`config.mk`:
```
export PLATFORM = ihp-sg13g2
export DESIGN_NAME = temporal_encoder_n_flat
export DESIGN_NICKNAME = d
export VERILOG_FILES = /design/src/rtl/temporal_encoder_n_pkg.sv /design/src/rtl/temporal_encoder_n_if.sv /design/src/rtl/temporal_encoder_n_edge_gen.sv /design/src/rtl/temporal_encoder_n.sv /design/src/flat_wrapper.sv
export SDC_FILE = /design/constraint.sdc
export NUM_CORES = 1
export LEC_CHECK = 0
export BUFFER_PORTS_ARGS = -buffer_cell sg13g2_buf_4
export CAP_MARGIN = 25
export CORE_MARGIN = 20
export CORE_UTILIZATION = 58
export DETAILED_ROUTE_END_ITERATION = 10
export GPL_TIMING_DRIVEN = 0
export PLACE_DENSITY = 0.85
export SLEW_MARGIN = 15
export SYNTH_ARGS = -nofsm -noshare
export SYNTH_HDL_FRONTEND = slang
export SYNTH_SLANG_ARGS = --single-unit
```
`constraint.sdc`:
```
create_clock -name aclk -period 2.3 [get_ports aclk]
set_input_delay 0.345 -clock aclk [delete_from_list [all_inputs] [get_ports aclk]]
set_output_delay 0.345 -clock aclk [all_outputs]
set_load 0.005 [all_outputs]
```
`src/rtl/temporal_encoder_n_pkg.sv`:
```
// ---------------------------------------------------------------------------
// temporal_pkg
// Shared types and constants for the temporal (race-logic) encoder slice.
//   DEF_GAMMA_CYCLE_WIDTH : default aclk cycles per gamma cycle (power of 2)
//   DEF_PULSE_WIDTH       : default pulse length when PULSE_OUT_EN is defined
//   TVAL_W                : bits needed to hold one temporal value
//   tval_t                : one temporal value / slot counter
//   NO_SPIKE              : all-ones value, meaning "this channel never fires"
//   enc_state_t           : encoder FSM states
// ---------------------------------------------------------------------------
package temporal_pkg;

   localparam int DEF_GAMMA_CYCLE_WIDTH = 16;
   localparam int DEF_PULSE_WIDTH       = 8;

   localparam int TVAL_W = $clog2(DEF_GAMMA_CYCLE_WIDTH);

   typedef logic [TVAL_W-1:0] tval_t;

   // The largest value is reserved for "infinity"; the counter reaches it
   // only on the final slot, where the gamma cycle ends.
   localparam tval_t NO_SPIKE = '1;

   typedef enum logic {
      IDLE = 1'b0,
      RUN  = 1'b1
   } enc_state_t;

endpackage

```
`src/rtl/temporal_encoder_n_if.sv`:
```
// ---------------------------------------------------------------------------
// temporal_encoder_n_if
// Handshake and output bundle of the temporal encoder.
//   vals_in    : packed input values, channel i at [i*W +: W]
//   vals_valid : vals_in holds a vector to encode
//   vals_ready : encoder can accept a vector this cycle
//   edges_out  : one registered temporal edge (or pulse) per channel
//   busy       : a gamma cycle is in progress
//   gamma_done : one-cycle pulse after the last slot of a gamma cycle
// Modports: master = vector producer, slave = encoder.
// ---------------------------------------------------------------------------
interface temporal_encoder_n_if #(
   parameter int NUM_INPUTS = 4,
   parameter int W          = 4
);

   logic [NUM_INPUTS*W-1:0] vals_in;
   logic                    vals_valid;
   logic                    vals_ready;
   logic [NUM_INPUTS-1:0]   edges_out;
   logic                    busy;
   logic                    gamma_done;

   modport master (
      output vals_in,
      output vals_valid,
      input  vals_ready,
      input  edges_out,
      input  busy,
      input  gamma_done
   );

   modport slave (
      input  vals_in,
      input  vals_valid,
      output vals_ready,
      output edges_out,
      output busy,
      output gamma_done
   );

endinterface

```
`src/rtl/temporal_encoder_n_edge_gen.sv`:
```
// ---------------------------------------------------------------------------
// temporal_edge_gen
// One temporal output channel: holds its latched value and the registered
// edge flop. All channels share the encoder's slot counter.
// Optional feature macro: PULSE_OUT_EN (edge becomes a PULSE_WIDTH pulse).
// Ports:
//   clk, rst : clock, asynchronous active-high reset
//   start    : vector accepted this cycle (latch val_in, clear edge)
//   run      : encoder is in a gamma cycle
//   cnt      : current slot number within the gamma cycle
//   val_in   : this channel's slice of the incoming vector
//   edge_out : registered, glitch-free temporal output
// ---------------------------------------------------------------------------
module temporal_edge_gen
   import temporal_pkg::*;
#(
   parameter int W = TVAL_W
`ifdef PULSE_OUT_EN
   ,
   parameter int PULSE_WIDTH = DEF_PULSE_WIDTH
`endif
) (
   input  logic         clk,
   input  logic         rst,
   input  logic         start,
   input  logic         run,
   input  logic [W-1:0] cnt,
   input  logic [W-1:0] val_in,
   output logic         edge_out
);

   localparam logic [W-1:0] NONE = '1;

   logic [W-1:0] val_q;
   logic         hit;

   // The value is captured only at acceptance so a producer may change
   // vals_in freely while the gamma cycle is being emitted.
   always_ff @(posedge clk or posedge rst) begin
      if (rst) begin
         val_q <= '0;
      end else if (start) begin
         val_q <= val_in;
      end
   end

   // The slot that matches the value is the firing slot; the all-ones value
   // never fires even though the counter reaches it on the final slot.
   assign hit = run && (cnt == val_q) && (val_q != NONE);

`ifdef PULSE_OUT_EN

   localparam logic [W:0] PW_EXT = (W+1)'(PULSE_WIDTH);

   logic [W:0] stop_cnt;

   // The stop slot is computed one bit wider so val+PULSE_WIDTH beyond the
   // last slot never aliases onto an earlier slot.
   assign stop_cnt = {1'b0, val_q} + PW_EXT;

   // Pulse mode: rise on the firing slot, fall PULSE_WIDTH slots later, and
   // always fall on the final slot so nothing is left high in IDLE.
   always_ff @(posedge clk or posedge rst) begin
      if (rst) begin
         edge_out <= 1'b0;
      end else if (start) begin
         edge_out <= 1'b0;
      end else if (run && (cnt == NONE)) begin
         edge_out <= 1'b0;
      end else if (hit) begin
         edge_out <= 1'b1;
      end else if (run && ({1'b0, cnt} == stop_cnt)) begin
         edge_out <= 1'b0;
      end
   end

`else

   // Edge mode: rise on the firing slot and hold until the next vector is
   // accepted, which makes the output monotonic within a gamma cycle.
   always_ff @(posedge clk or posedge rst) begin
      if (rst) begin
         edge_out <= 1'b0;
      end else if (start) begin
         edge_out <= 1'b0;
      end else if (hit) begin
         edge_out <= 1'b1;
      end
   end

`endif

endmodule

```
`src/rtl/temporal_encoder_n.sv`:
```
// ---------------------------------------------------------------------------
// temporal_encoder_n
// Race-logic transmitter: turns a vector of binary values into per-channel
// rising edges timed within one gamma cycle. Smaller value = earlier edge;
// the all-ones value means "no spike".
// Optional feature macro: PULSE_OUT_EN (fixed-width pulses instead of held
// edges; outputs are all low between gamma cycles).
// Ports:
//   aclk : clock
//   grst : asynchronous active-high reset
//   bus  : temporal_encoder_n_if.slave (vals_in/vals_valid/vals_ready,
//          edges_out, busy, gamma_done)
// ---------------------------------------------------------------------------
module temporal_encoder_n
   import temporal_pkg::*;
#(
   parameter int NUM_INPUTS        = 4,
   parameter int GAMMA_CYCLE_WIDTH = DEF_GAMMA_CYCLE_WIDTH,
   parameter int PULSE_WIDTH       = DEF_PULSE_WIDTH
) (
   input  logic                 aclk,
   input  logic                 grst,
   temporal_encoder_n_if.slave  bus
);

   localparam int W = $clog2(GAMMA_CYCLE_WIDTH);
   localparam logic [W-1:0] LAST_CNT = W'(GAMMA_CYCLE_WIDTH - 1);

   // Reject configurations where the counter could wrap or a pulse could
   // never end inside a gamma cycle.
   if (GAMMA_CYCLE_WIDTH < 4 || (GAMMA_CYCLE_WIDTH & (GAMMA_CYCLE_WIDTH - 1)) != 0) begin : g_bad_gamma
      $error("GAMMA_CYCLE_WIDTH must be a power of 2 and at least 4");
   end
   if (PULSE_WIDTH < 1 || PULSE_WIDTH > GAMMA_CYCLE_WIDTH - 1) begin : g_bad_pulse
      $error("PULSE_WIDTH must be in 1..GAMMA_CYCLE_WIDTH-1");
   end

   enc_state_t            state;
   enc_state_t            next_state;
   logic [W-1:0]          cnt;
   logic                  start;
   logic                  run;
   logic                  last;
   logic                  gamma_done_q;
   logic [NUM_INPUTS-1:0] edges;

   // Acceptance is only possible in IDLE, where vals_ready is high, so the
   // handshake reduces to valid qualified by state.
   assign run   = (state == RUN);
   assign start = (state == IDLE) && bus.vals_valid;
   assign last  = run && (cnt == LAST_CNT);

   // State register.
   always_ff @(posedge aclk or posedge grst) begin
      if (grst) begin
         state <= IDLE;
      end else begin
         state <= next_state;
      end
   end

   // Next-state logic: one accepted vector buys exactly one gamma cycle, and
   // the final slot returns to IDLE so a new vector can be taken right away.
   always_comb begin
      next_state = state;
      case (state)
         IDLE:    if (bus.vals_valid) next_state = RUN;
         RUN:     if (cnt == LAST_CNT) next_state = IDLE;
         default: next_state = IDLE;
      endcase
   end

   // Output logic derived purely from state.
   always_comb begin
      bus.vals_ready = (state == IDLE);
      bus.busy       = (state == RUN);
   end

   // Slot counter: starts at zero on the first RUN cycle and is cleared when
   // RUN exits, so it never wraps.
   always_ff @(posedge aclk or posedge grst) begin
      if (grst) begin
         cnt <= '0;
      end else if (start || last) begin
         cnt <= '0;
      end else if (run) begin
         cnt <= cnt + 1'b1;
      end
   end

   // gamma_done is registered from the final slot so it lands in the cycle
   // right after the gamma cycle, which is also the next acceptance cycle.
   always_ff @(posedge aclk or posedge grst) begin
      if (grst) begin
         gamma_done_q <= 1'b0;
      end else begin
         gamma_done_q <= last;
      end
   end

   assign bus.gamma_done = gamma_done_q;

   // One edge generator per channel, all slaved to the shared counter.
   for (genvar i = 0; i < NUM_INPUTS; i++) begin : g_chan
      temporal_edge_gen #(
         .W           (W)
`ifdef PULSE_OUT_EN
         ,
         .PULSE_WIDTH (PULSE_WIDTH)
`endif
      ) u_edge (
         .clk      (aclk),
         .rst      (grst),
         .start    (start),
         .run      (run),
         .cnt      (cnt),
         .val_in   (bus.vals_in[i*W +: W]),
         .edge_out (edges[i])
      );
   end

   assign bus.edges_out = edges;

endmodule

```
`src/flat_wrapper.sv`:
```
// flat-port wrapper written by rule: the top's interface ports become plain ports
module temporal_encoder_n_flat import temporal_pkg::*;
#(
   parameter int NUM_INPUTS        = 4,
   parameter int GAMMA_CYCLE_WIDTH = DEF_GAMMA_CYCLE_WIDTH,
   parameter int PULSE_WIDTH       = DEF_PULSE_WIDTH
)
  (aclk, grst, bus_vals_in, bus_vals_valid, bus_vals_ready, bus_edges_out, bus_busy, bus_gamma_done);
  temporal_encoder_n_if #(.NUM_INPUTS(NUM_INPUTS), .W((4))) bus_i ();
  input  logic aclk;
  input  logic grst;
  input wire logic [$bits(bus_i.vals_in)-1:0] bus_vals_in;
  input wire logic [$bits(bus_i.vals_valid)-1:0] bus_vals_valid;
  output wire logic [$bits(bus_i.vals_ready)-1:0] bus_vals_ready;
  output wire logic [$bits(bus_i.edges_out)-1:0] bus_edges_out;
  output wire logic [$bits(bus_i.busy)-1:0] bus_busy;
  output wire logic [$bits(bus_i.gamma_done)-1:0] bus_gamma_done;
  assign bus_i.vals_in = bus_vals_in;
  assign bus_i.vals_valid = bus_vals_valid;
  assign bus_vals_ready = bus_i.vals_ready;
  assign bus_edges_out = bus_i.edges_out;
  assign bus_busy = bus_i.busy;
  assign bus_gamma_done = bus_i.gamma_done;
  temporal_encoder_n #(.NUM_INPUTS(NUM_INPUTS), .GAMMA_CYCLE_WIDTH(GAMMA_CYCLE_WIDTH), .PULSE_WIDTH(PULSE_WIDTH)) u_core (.aclk(aclk), .grst(grst), .bus(bus_i));
endmodule
```
==> results.toml, run 1 <==
[sta]
worstMarginPinSlew_ns = 0.2571
finClkSkew_ns = 0.007690
fin_crit_sh_pct = 54.12
hold_viol = 0
fmax_ghz = 0.8034
setup_tns_ns = 0
setup_violations = 0
relSlewSlack_pct = 89.75
timing.final.ws_setup_ns = 1.055
finalMaxSlewViolations = 0
drv_fanout = 0
rsz0062_at_grt = "false"
finalCriticalPeriod_ns = 1.245

[place]
placedCellCount = 140
io_buffer_count = 25
hpwl_mm = 3.061
place.gp.congestion = 0.4950
place_worst_setup_slack_ns = 1.068

[synthesis]
yosysTopAreaCellShare_pct = 55.72
yosys-top-cells-count = "dfrbpq_1, mux2_1, xnor2_1"
ys_top_cells_by_area = "dfrbpq_1, mux2_1, xnor2_1"
synth-seq-area-share_pct = 55.72
synth_cells = 105
synth_compound_area_share_pct = 4.046
synthSimpleGateAreaFrac_pct = 7.857
yosys_warnings = 1
ys_ff_latch = 26
synth_ff_type = "dfrbpq_1"
synthMuxAreaShare_pct = 12.70
avgSynthCellArea_um2 = 21.77
synth.most_common_cell = "dfrbpq_1"
synthXorXnorAreaFrac_pct = 10.79
syn_area_um2 = 2286
synth_comb_area_leader = "multiplexers"
yosysTopAreaCell = "dfrbpq_1"
synth_nets = 124
ys_types = 17

[worst_setup_path]
crit_path_end_kind = "flop"
cp.required_ns = 2.39
cp.arrival_ns = 1.33
ff2ff_setup_slack_ns = 1.06
path_buf_inv = 4
path_max_fanout = 8
max_stage_delay_ns = 0.23
cp_cell_sequence = "buf_8, buf_1, nand2b_2, buf_8, buf_1, mux2_1"
startpoint_type = "flop"
path_class = "reg -> reg"
cp_num_cells = 6
cpMaxStageDelayCell = "buf_1"
crit_family = "buffers and inverters"
r2r_cells = 6

[drt]
antenna_left = 0
drt-metal2-wl_mm = 2.154
dr_wl_metal3_mm = 1.666
vias = 853
wl_per_cell_um = 26.55
route.metal4.wl_um = 81
first_pass_iters = 2
via_per_inst = 5.803
drt-total-wl_mm = 3.903
drc_errors = 0
drt_iter0_drc = 65

[hold_path]
hold-path-cell-count = 2
hold_class = "reg -> reg"

[final_layout]
final_cell_count_no_fill = 147
area_delta_synth_final_pct = 21.51
antenna_cells = 0
finalNetCount = 166
final_util_pct = 78.51
drive_above_1_share_pct = 25.85

[clock_network]
ctsResizeCount = 0
ctsRootBufferMaster = "buf_2"
clk_pin_slew_ns = 0.07
cts_buffers = 5
htree_levels = 2
clock-sinks = 26
postCtsSetupRepairBufs = 0
cts_tree = "built"
clock_path_buffers = 2
hold_buffers = 0
insertion_delay_ns = 0.20

[floorplan]
die_h_um = 102.8
ios = 26
initial_core_util_pct = 64.62
row_count = 15
die-area_um2 = 10560
taps = 0
core_um2 = 3538
die_width_um = 102.8

[global_route]
grt_overflow_total = 0
grt_antenna_before_repair = 0
grt_pass1_wl_mm = 6.105
grt_pass1_vias = 898
grt.busiest_layer = "Metal2"
grt_util_metal3_pct = 7.967
grt_usage_pct = 5.418
grt_max_degree = 9
gr-usage-metal2_pct = 14.49
metal4_usage_pct = 0.09145

[power_and_ir_drop]
p_leak_nw = 68.66
powerDensity_nw_per_um2 = 605.3
irDropWorstVdd_mv = 4.062

[flow_run]
drv_cap = 0

[outcome]
status = "completed"
## per-stage QoR
step,power (mW),hold slack [ns],instance area (um^2)
after floorplan,1.388,0.2604,2286
after global placement,1.519,0.2707,2649
after detailed placement,1.560,0.2770,2722
after CTS,1.687,0.2971,2778
after global routing,1.763,0.2939,2778
final,1.681,0.2981,2778
## tightest hold or removal path: stages, from the launching register on
cell and delay (ns):
dfrbpq_1 0.20, nand2_1 0.04, o21ai_1 0.04
## kinds of logic after synthesis
logic type,Yosys count
flip-flops,26
AND/OR/NAND/NOR,20
XOR/XNOR,17
multiplexers,16
buffers and inverters,16
AO/OA/AOI/OAI,10
## power breakdown
group / switching [mW] / internal, mW / total [mW]
sequential: 0.0800 / 0.891 / 0.971
clock: 0.0886 / 0.0463 / 0.135
combinational: 0.230 / 0.345 / 0.575
## registers in the layout (all words and copies together), names as in the netlist
register,count
u_core.g_chan.u_edge.val_q,16
u_core.bus.busy,1
u_core.bus.gamma_done,1
u_core.g_chan.u_edge.edge_out,4
u_core.cnt,4
## per-layer routing
layer   vias to the layer above  share of wire, %
Metal1                      452                 -
Metal2                      385                55
Metal3                       16                43
Metal4                        0               2.1
Metal5                        -                 0
## cell type report
cell class | instances | area, um^2
inverter | 5 | 27.22
fill | 150 | 760.2
clock inverter | 2 | 10.89
multi-input combinational | 63 | 809.2
sequential | 26 | 1274
buffer | 11 | 176.0
clock buffer | 5 | 45.36
timing repair buffer | 35 | 435.5
## final timing paths
path	from	endpoint
worst max register to register	u_core.bus.busy	u_core.g_chan[1].u_edge.val_q[1]
worst max-delay path	u_core.bus.busy	u_core.g_chan[1].u_edge.val_q[1]
worst min register to register	u_core.g_chan[3].u_edge.edge_out	u_core.g_chan[3].u_edge.edge_out
min in group asynchronous	grst	u_core.g_chan[2].u_edge.val_q[3]
max in group asynchronous	grst	u_core.g_chan[1].u_edge.val_q[0]
worst min-delay path	u_core.g_chan[3].u_edge.edge_out	u_core.g_chan[3].u_edge.edge_out
## cells in the final DEF, fill, tap and decap left out, types with 5 or more instances in the layout
| master | synthesis | layout |
|---|---|---|
| buf_1 | 4 | 14 |
| buf_2 | 0 | 5 |
| buf_8 | 5 | 5 |
| buf_4 | 2 | 27 |
| mux2_1 | 16 | 16 |
| inv_1 | 5 | 7 |
| nand4_1 | 6 | 6 |
| dfrbpq_1 | 26 | 26 |
| o21ai_1 | 7 | 7 |
| xnor2_1 | 16 | 16 |
| nand2_1 | 7 | 7 |
No activity file was read; power rests on OpenSTA's default activity.
==> run 2, diff against run 1 <==
- ABC_AREA: unset -> 1
- CORE_UTILIZATION: 58 -> 55
- PLACE_DENSITY: 0.85 -> 0.81
- clock period: 2.3 -> 1.15 ns (I/O delays scaled with it)
==> run 2 against run 1 <==
  * First-iteration DRC count is 54% lower
  * Sequential share of layout area is 1.4 points lower
  * Critical path type unchanged
  * Sequential power is 110% higher
  * Sequential cell count stayed put
  * Power is 120% higher
  * Highest routed layer unchanged
  * Clock power is 100% higher
  * Largest cell class unchanged
  * Final cell count is 7.5% higher
  * Maximum frequency is 17% higher
==> results.toml, run 2 <==
[outcome]
status = "completed"

[worst_setup_path]
cpMaxStageDelayCell = "dfrbpq_2"
startpoint_type = "flop"
worstReg2RegEnd = "u_core.g_chan[3].u_edge.val_q[0]"
crit_family = "buffers and inverters"
crit_path_end_kind = "flop"
cp.required_ns = 1.24
cp_cell_sequence = "nor2_1, buf_4, buf_4, buf_8, buf_2, mux2_1"
r2r_start = "u_core.bus.busy"
path_class = "reg -> reg"
critPathLaunch = "u_core.bus.busy"
cp.arrival_ns = 1.15
max_stage_delay_ns = 0.21
path_buf_inv = 4
ff2ff_setup_slack_ns = 0.09
crit_top_cell = "buf_4"
r2r_cells = 6
path_max_fanout = 8

[drt]
drc_errors = 0
first_pass_iters = 4
wl_per_cell_um = 23.58
dr_wl_metal3_mm = 1.601
drt_iter0_drc = 30
route.metal4.wl_um = 60
antenna_left = 0
drt-total-wl_mm = 3.725
via_per_inst = 5.266
vias = 832
drt-metal2-wl_mm = 2.063

[clock_network]
clock-sinks = 26
hold_buffers = 0
clock_path_buffers = 2
insertion_delay_ns = 0.20
htree_levels = 2
cts_tree = "built"
clk_pin_slew_ns = 0.07
cts_buffers = 5
ctsRootBufferMaster = "buf_2"

[global_route]
grt_max_degree = 9
grt_pass1_vias = 874
grt_antenna_before_repair = 0
grt_pass1_wl_mm = 5.997
grt_usage_pct = 5.155
grt_overflow_total = 0

[sta]
rsz0062_at_grt = "false"
worstMarginPinSlew_ns = 0.2283
setup_violations = 0
finClkSkew_ns = 0.003872
fin_crit_sh_pct = 92.31
finalMaxSlewViolations = 0
fmax_ghz = 0.9420
setup_tns_ns = 0
hold_viol = 0
relSlewSlack_pct = 90.90
drv_fanout = 0
finalCriticalPeriod_ns = 1.062
timing.hold.ws_ns = 0.1487

[floorplan]
die_width_um = 105.7
die-area_um2 = 11180
taps = 0
die_h_um = 105.7
core_um2 = 3948
row_count = 16
ios = 26
initial_core_util_pct = 60.16

[final_layout]
area_delta_synth_final_pct = 20.86
finalNetCount = 177
top_regs = "u_core.g_chan.u_edge.val_q: 16 flops, u_core.cnt: 4 flops, u_core.g_chan.u_edge.edge_out: 4 flops"
final_cell_mix = "buf_4, dfrbpq_1, mux2_1, xor2_1, nor2_1"
final_cell_count_no_fill = 158
antenna_cells = 0
largest_register_ffs = 16
final_util_pct = 72.70
layout_commonest_cell = "buf_4"
drive_above_1_share_pct = 27.22
top_register = "u_core.g_chan.u_edge.val_q"

[hold_path]
hold-path-cell-count = 2
hold_class = "in -> reg"
holdPathEnd = "u_core.g_chan[0].u_edge.val_q[0]"
hold_start = "bus_vals_in[0]"

[power_and_ir_drop]
powerDensity_nw_per_um2 = 1305
irDropWorstVdd_mv = 10.75
p_leak_nw = 89.07
total_power_mw = 3.746

[synthesis]
ys_ff_latch = 26
synth_cells = 117
yosys_warnings = 1
yosysTopAreaCellShare_pct = 53.63
synth_ff_type = "dfrbpq_1"
yosys-top-cells-count = "dfrbpq_1, mux2_1, xor2_1"
synth-seq-area-share_pct = 53.63
ys_top_cells_by_area = "dfrbpq_1, mux2_1, xor2_1"
yosysTopAreaCell = "dfrbpq_1"
synth.most_common_cell = "dfrbpq_1"
ys_types = 17
avgSynthCellArea_um2 = 20.30
synth_nets = 136
syn_area_um2 = 2375

[place]
io_buffer_count = 25
place.gp.congestion = 0.4865
placedCellCount = 149
hpwl_mm = 3.045

[flow_run]
drv_cap = 0
## run 2: logic make-up after synthesis
| logic type | count (synthesis) | synth area share [%] |
|---|---|---|
| buf+inv | 19 | 10.39 |
| simple gates | 36 | 12.45 |
| compound gates | 4 | 1.528 |
| mux | 16 | 12.22 |
| flops | 26 | 53.63 |
| xor+xnor | 16 | 9.778 |
## run 2: worst max path at each step
stage | to | slack, ns | cells after the start
2_1_floorplan | u_core.bus.busy | 0.32 | 1
3_3_place_gp | u_core.g_chan[1].u_edge.val_q[2] | 0.13 | 2
3_5_place_dp | u_core.g_chan[3].u_edge.val_q[0] | -0.24 | 6
4_1_cts | u_core.g_chan[3].u_edge.val_q[0] | 0.03 | 6
5_1_grt | u_core.g_chan[3].u_edge.val_q[0] | 0.01 | 6
6_report | u_core.g_chan[3].u_edge.val_q[0] | 0.09 | 6
## run 2: cell type report
cell class                 instances  area (um^2)
sequential                        26         1276
fill                             184         1078
multi-input combinational         72        854.6
timing repair buffer              34        437.3
buffer                             9        181.4
inverter                          10        65.32
clock buffer                       5        45.36
clock inverter                     2        10.89
## run 2: report_power, final
group          total, mW  internal [mW]  switching [mW]
Sequential          2.04           1.84           0.200
Clock              0.272         0.0927           0.179
Combinational       1.43          0.906           0.525
Total               3.75           2.84           0.904
## run 2: metrics by stage
stage | setup WS [ns] | cell area, um^2
2_1_floorplan | 0.3225 | 2375
3_3_place_gp | 0.1253 | 2738
3_5_place_dp | -0.2415 | 2789
4_1_cts | 0.03220 | 2856
5_1_grt | 0.01165 | 2870
6_report | 0.08842 | 2870
## run 2: metal layers
metal | vias up | share of wire, % | track usage, %
Metal1 | 464 | - | -
Metal2 | 358 | 55 | 13.48
Metal3 | 10 | 43 | 7.802
Metal4 | 0 | 1.6 | 0.08869
Metal5 | - | 0 | 0
## run 2: timing repair
item	4_1_cts	5_1_grt
setup buffers	0	2
resized for setup	4	0
cloned	0	0
setup endpoints to repair	8	6
==> run 3, diff against run 2 <==
- CORE_UTILIZATION: 55 -> 49
- PLACE_DENSITY: 0.81 -> 0.76
- clock period: 1.15 -> 0.9 ns (I/O delays scaled with it)
==> run 3 against run 2 <==
  * Via count rose by 0.24%
  * Sequential share of layout area is 1.0 points lower
  * Sequential cell count did not move
  * Clock power is 28% higher
  * Worst hold slack got worse by 0.029 ns
  * Critical path depth up 2
  * Highest routed layer unchanged
  * Power is 30% higher
  * Sequential power up 28%
  * Largest cell class unchanged
  * Routed wire length decreased by 0.51%
  * Critical path type unchanged
  * Die area increased by 7.5%
  * Final cell count grew 1.3%
==> results.toml, run 3 (synthesis gave the netlist of run 2 again) <==
[outcome]
status = "completed"

[power_and_ir_drop]
p_leak_nw = 117.5
p_switching_mw = 1.161
seqPwrFrac_pct = 53.7
power_frac_comb_pct = 39.2
swShare_pct = 23.79
irDropWorstVdd_mv = 10.10
powerDensity_nw_per_um2 = 1655
p_int_mw = 3.720
clock_power_share_pct = 7.1

[final_layout]
layout.area.seq_um2 = 1281
multi_input_area_um2 = 858.2
nFillCells = 215
final_cell_mix = "buf_4, dfrbpq_1, mux2_1, xor2_1, nor2_1"
largest_register_ffs = 16
top_register = "u_core.g_chan.u_edge.val_q"
drive_above_1_share_pct = 30.00
top_regs = "u_core.g_chan.u_edge.val_q: 16 flops, u_core.cnt: 4 flops, u_core.g_chan.u_edge.edge_out: 4 flops"
layout_commonest_cell = "buf_4"
stdcell_area_um2 = 2950
final_util_pct = 66.42
area_delta_synth_final_pct = 24.22
finalNetCount = 179
antenna_cells = 0

[place]
place.gp.congestion = 0.4915
postPlaceCellArea_um2 = 2789
hpwl_mm = 2.906
io_buffer_count = 25

[global_route]
grt_max_degree = 9
grt_antenna_before_repair = 0
grt_pass1_vias = 930
grt_pass1_wl_mm = 5.918
grt_usage_pct = 4.473
grt_overflow_total = 0

[floorplan]
die_width_um = 109.6
initial_core_util_pct = 53.47
taps = 0
die-area_um2 = 12020
core_um2 = 4442
row_count = 17
ios = 26
die_h_um = 109.6

[flow_run]
drv_cap = 0

[drt]
antenna_left = 0
drc_errors = 0
vias = 834
via_per_inst = 5.213
first_pass_iters = 4
drt-total-wl_mm = 3.706
wl_per_cell_um = 23.16
drt_iter0_drc = 30

[clock_network]
htree_levels = 2
cts_tree = "built"
cts_buffers = 5
clock_path_buffers = 2
insertion_delay_ns = 0.20
ctsRootBufferMaster = "buf_2"
hold_buffers = 0
clock-sinks = 26
clk_pin_slew_ns = 0.08

[sta]
hold_viol = 0
timing.hold.ws_ns = 0.1198
setup_violations = 0
drv_fanout = 0
setup_tns_ns = 0
finalMaxSlewViolations = 0
fmax_ghz = 1.147
relSlewSlack_pct = 90.60
worstMarginPinSlew_ns = 0.2358
finClkSkew_ns = 0.009113
fin_crit_sh_pct = 96.89
finalCriticalPeriod_ns = 0.8720
rsz0062_at_grt = "true"

[worst_setup_path]
cp_cell_sequence = "buf_16, nand2_2, nor2b_2, nand3_1, nand2_2, nor2_1, nor2b_1, nor2b_1"
cp.arrival_ns = 0.97
max_stage_delay_ns = 0.22
crit_path_end_kind = "flop"
cp.required_ns = 0.99
startpoint_type = "flop"
path_class = "reg -> reg"
cpMaxStageDelayCell = "dfrbpq_2"
path_max_fanout = 8

[hold_path]
hold_class = "in -> reg"
## run 3: area by class of cell
class                      count  area share (%)
sequential                    26           43.42
buffer                         9           6.458
inverter                      10           2.214
clock inverter                 2          0.3690
timing repair buffer          36           16.91
clock buffer                   5           1.538
multi-input combinational     72           29.09
## run 3: worst max-delay path, delay by kind of cell (launching register included)
family / cells / cell delay, ns
and+or+nand+nor: 7 / 0.47
DFF: 1 / 0.22
buffers and inverters: 1 / 0.08
## run 3: through the flow
stage                     std cells  total power, mW  setup WS (ns)
after floorplan                 117            3.957         0.1046
after global placement          142            4.379       -0.09918
after detailed placement        149            4.441        -0.4644
after CTS                       158            4.830       0.005616
after global routing            160            5.146       -0.02482
final                           160            4.881        0.02802
## run 3: repair_timing
item                       4_1_cts  5_1_grt
setup buffers                    2        2
setup endpoints to repair       21       11
cloned                           0        0
gates resized for setup          7        7
pin swaps                        0        1
## run 3: worst paths after layout
kind / start / end / slack, ns / cells after the start
max: u_core.cnt[0] / u_core.g_chan[0].u_edge.edge_out / 0.03 / 8
min: bus_vals_in[10] / u_core.g_chan[2].u_edge.val_q[2] / 0.12 / 2
max reg2reg: u_core.cnt[0] / u_core.g_chan[0].u_edge.edge_out / 0.03 / 8
min reg2reg: u_core.g_chan[0].u_edge.val_q[3] / u_core.g_chan[0].u_edge.val_q[3] / 0.34 / 1
max in group asynchronous: grst / u_core.g_chan[2].u_edge.val_q[1] / 0.36 / 4
min in group asynchronous: grst / u_core.bus.gamma_done / 0.43 / 4
## run 3: per-layer routing
layer	vias up	part of all wire [%]	track usage (%)	wire [um]
Metal1	467	-	-	-
Metal2	360	53	10.98	1976
Metal3	7	45	7.357	1682
Metal4	0	1.3	0	48
Metal5	-	0	0	0
## run 3: power by group through the flow
| stage | Combinational (mW) | Sequential [mW] | Clock [mW] |
|---|---|---|---|
| floorplan | 1.37 | 2.59 | 0 |
| global placement | 1.73 | 2.65 | 0 |
| detailed placement | 1.78 | 2.66 | 0 |
| CTS | 1.87 | 2.61 | 0.353 |
| global route | 2.08 | 2.67 | 0.399 |
| finish | 1.91 | 2.62 | 0.349 |
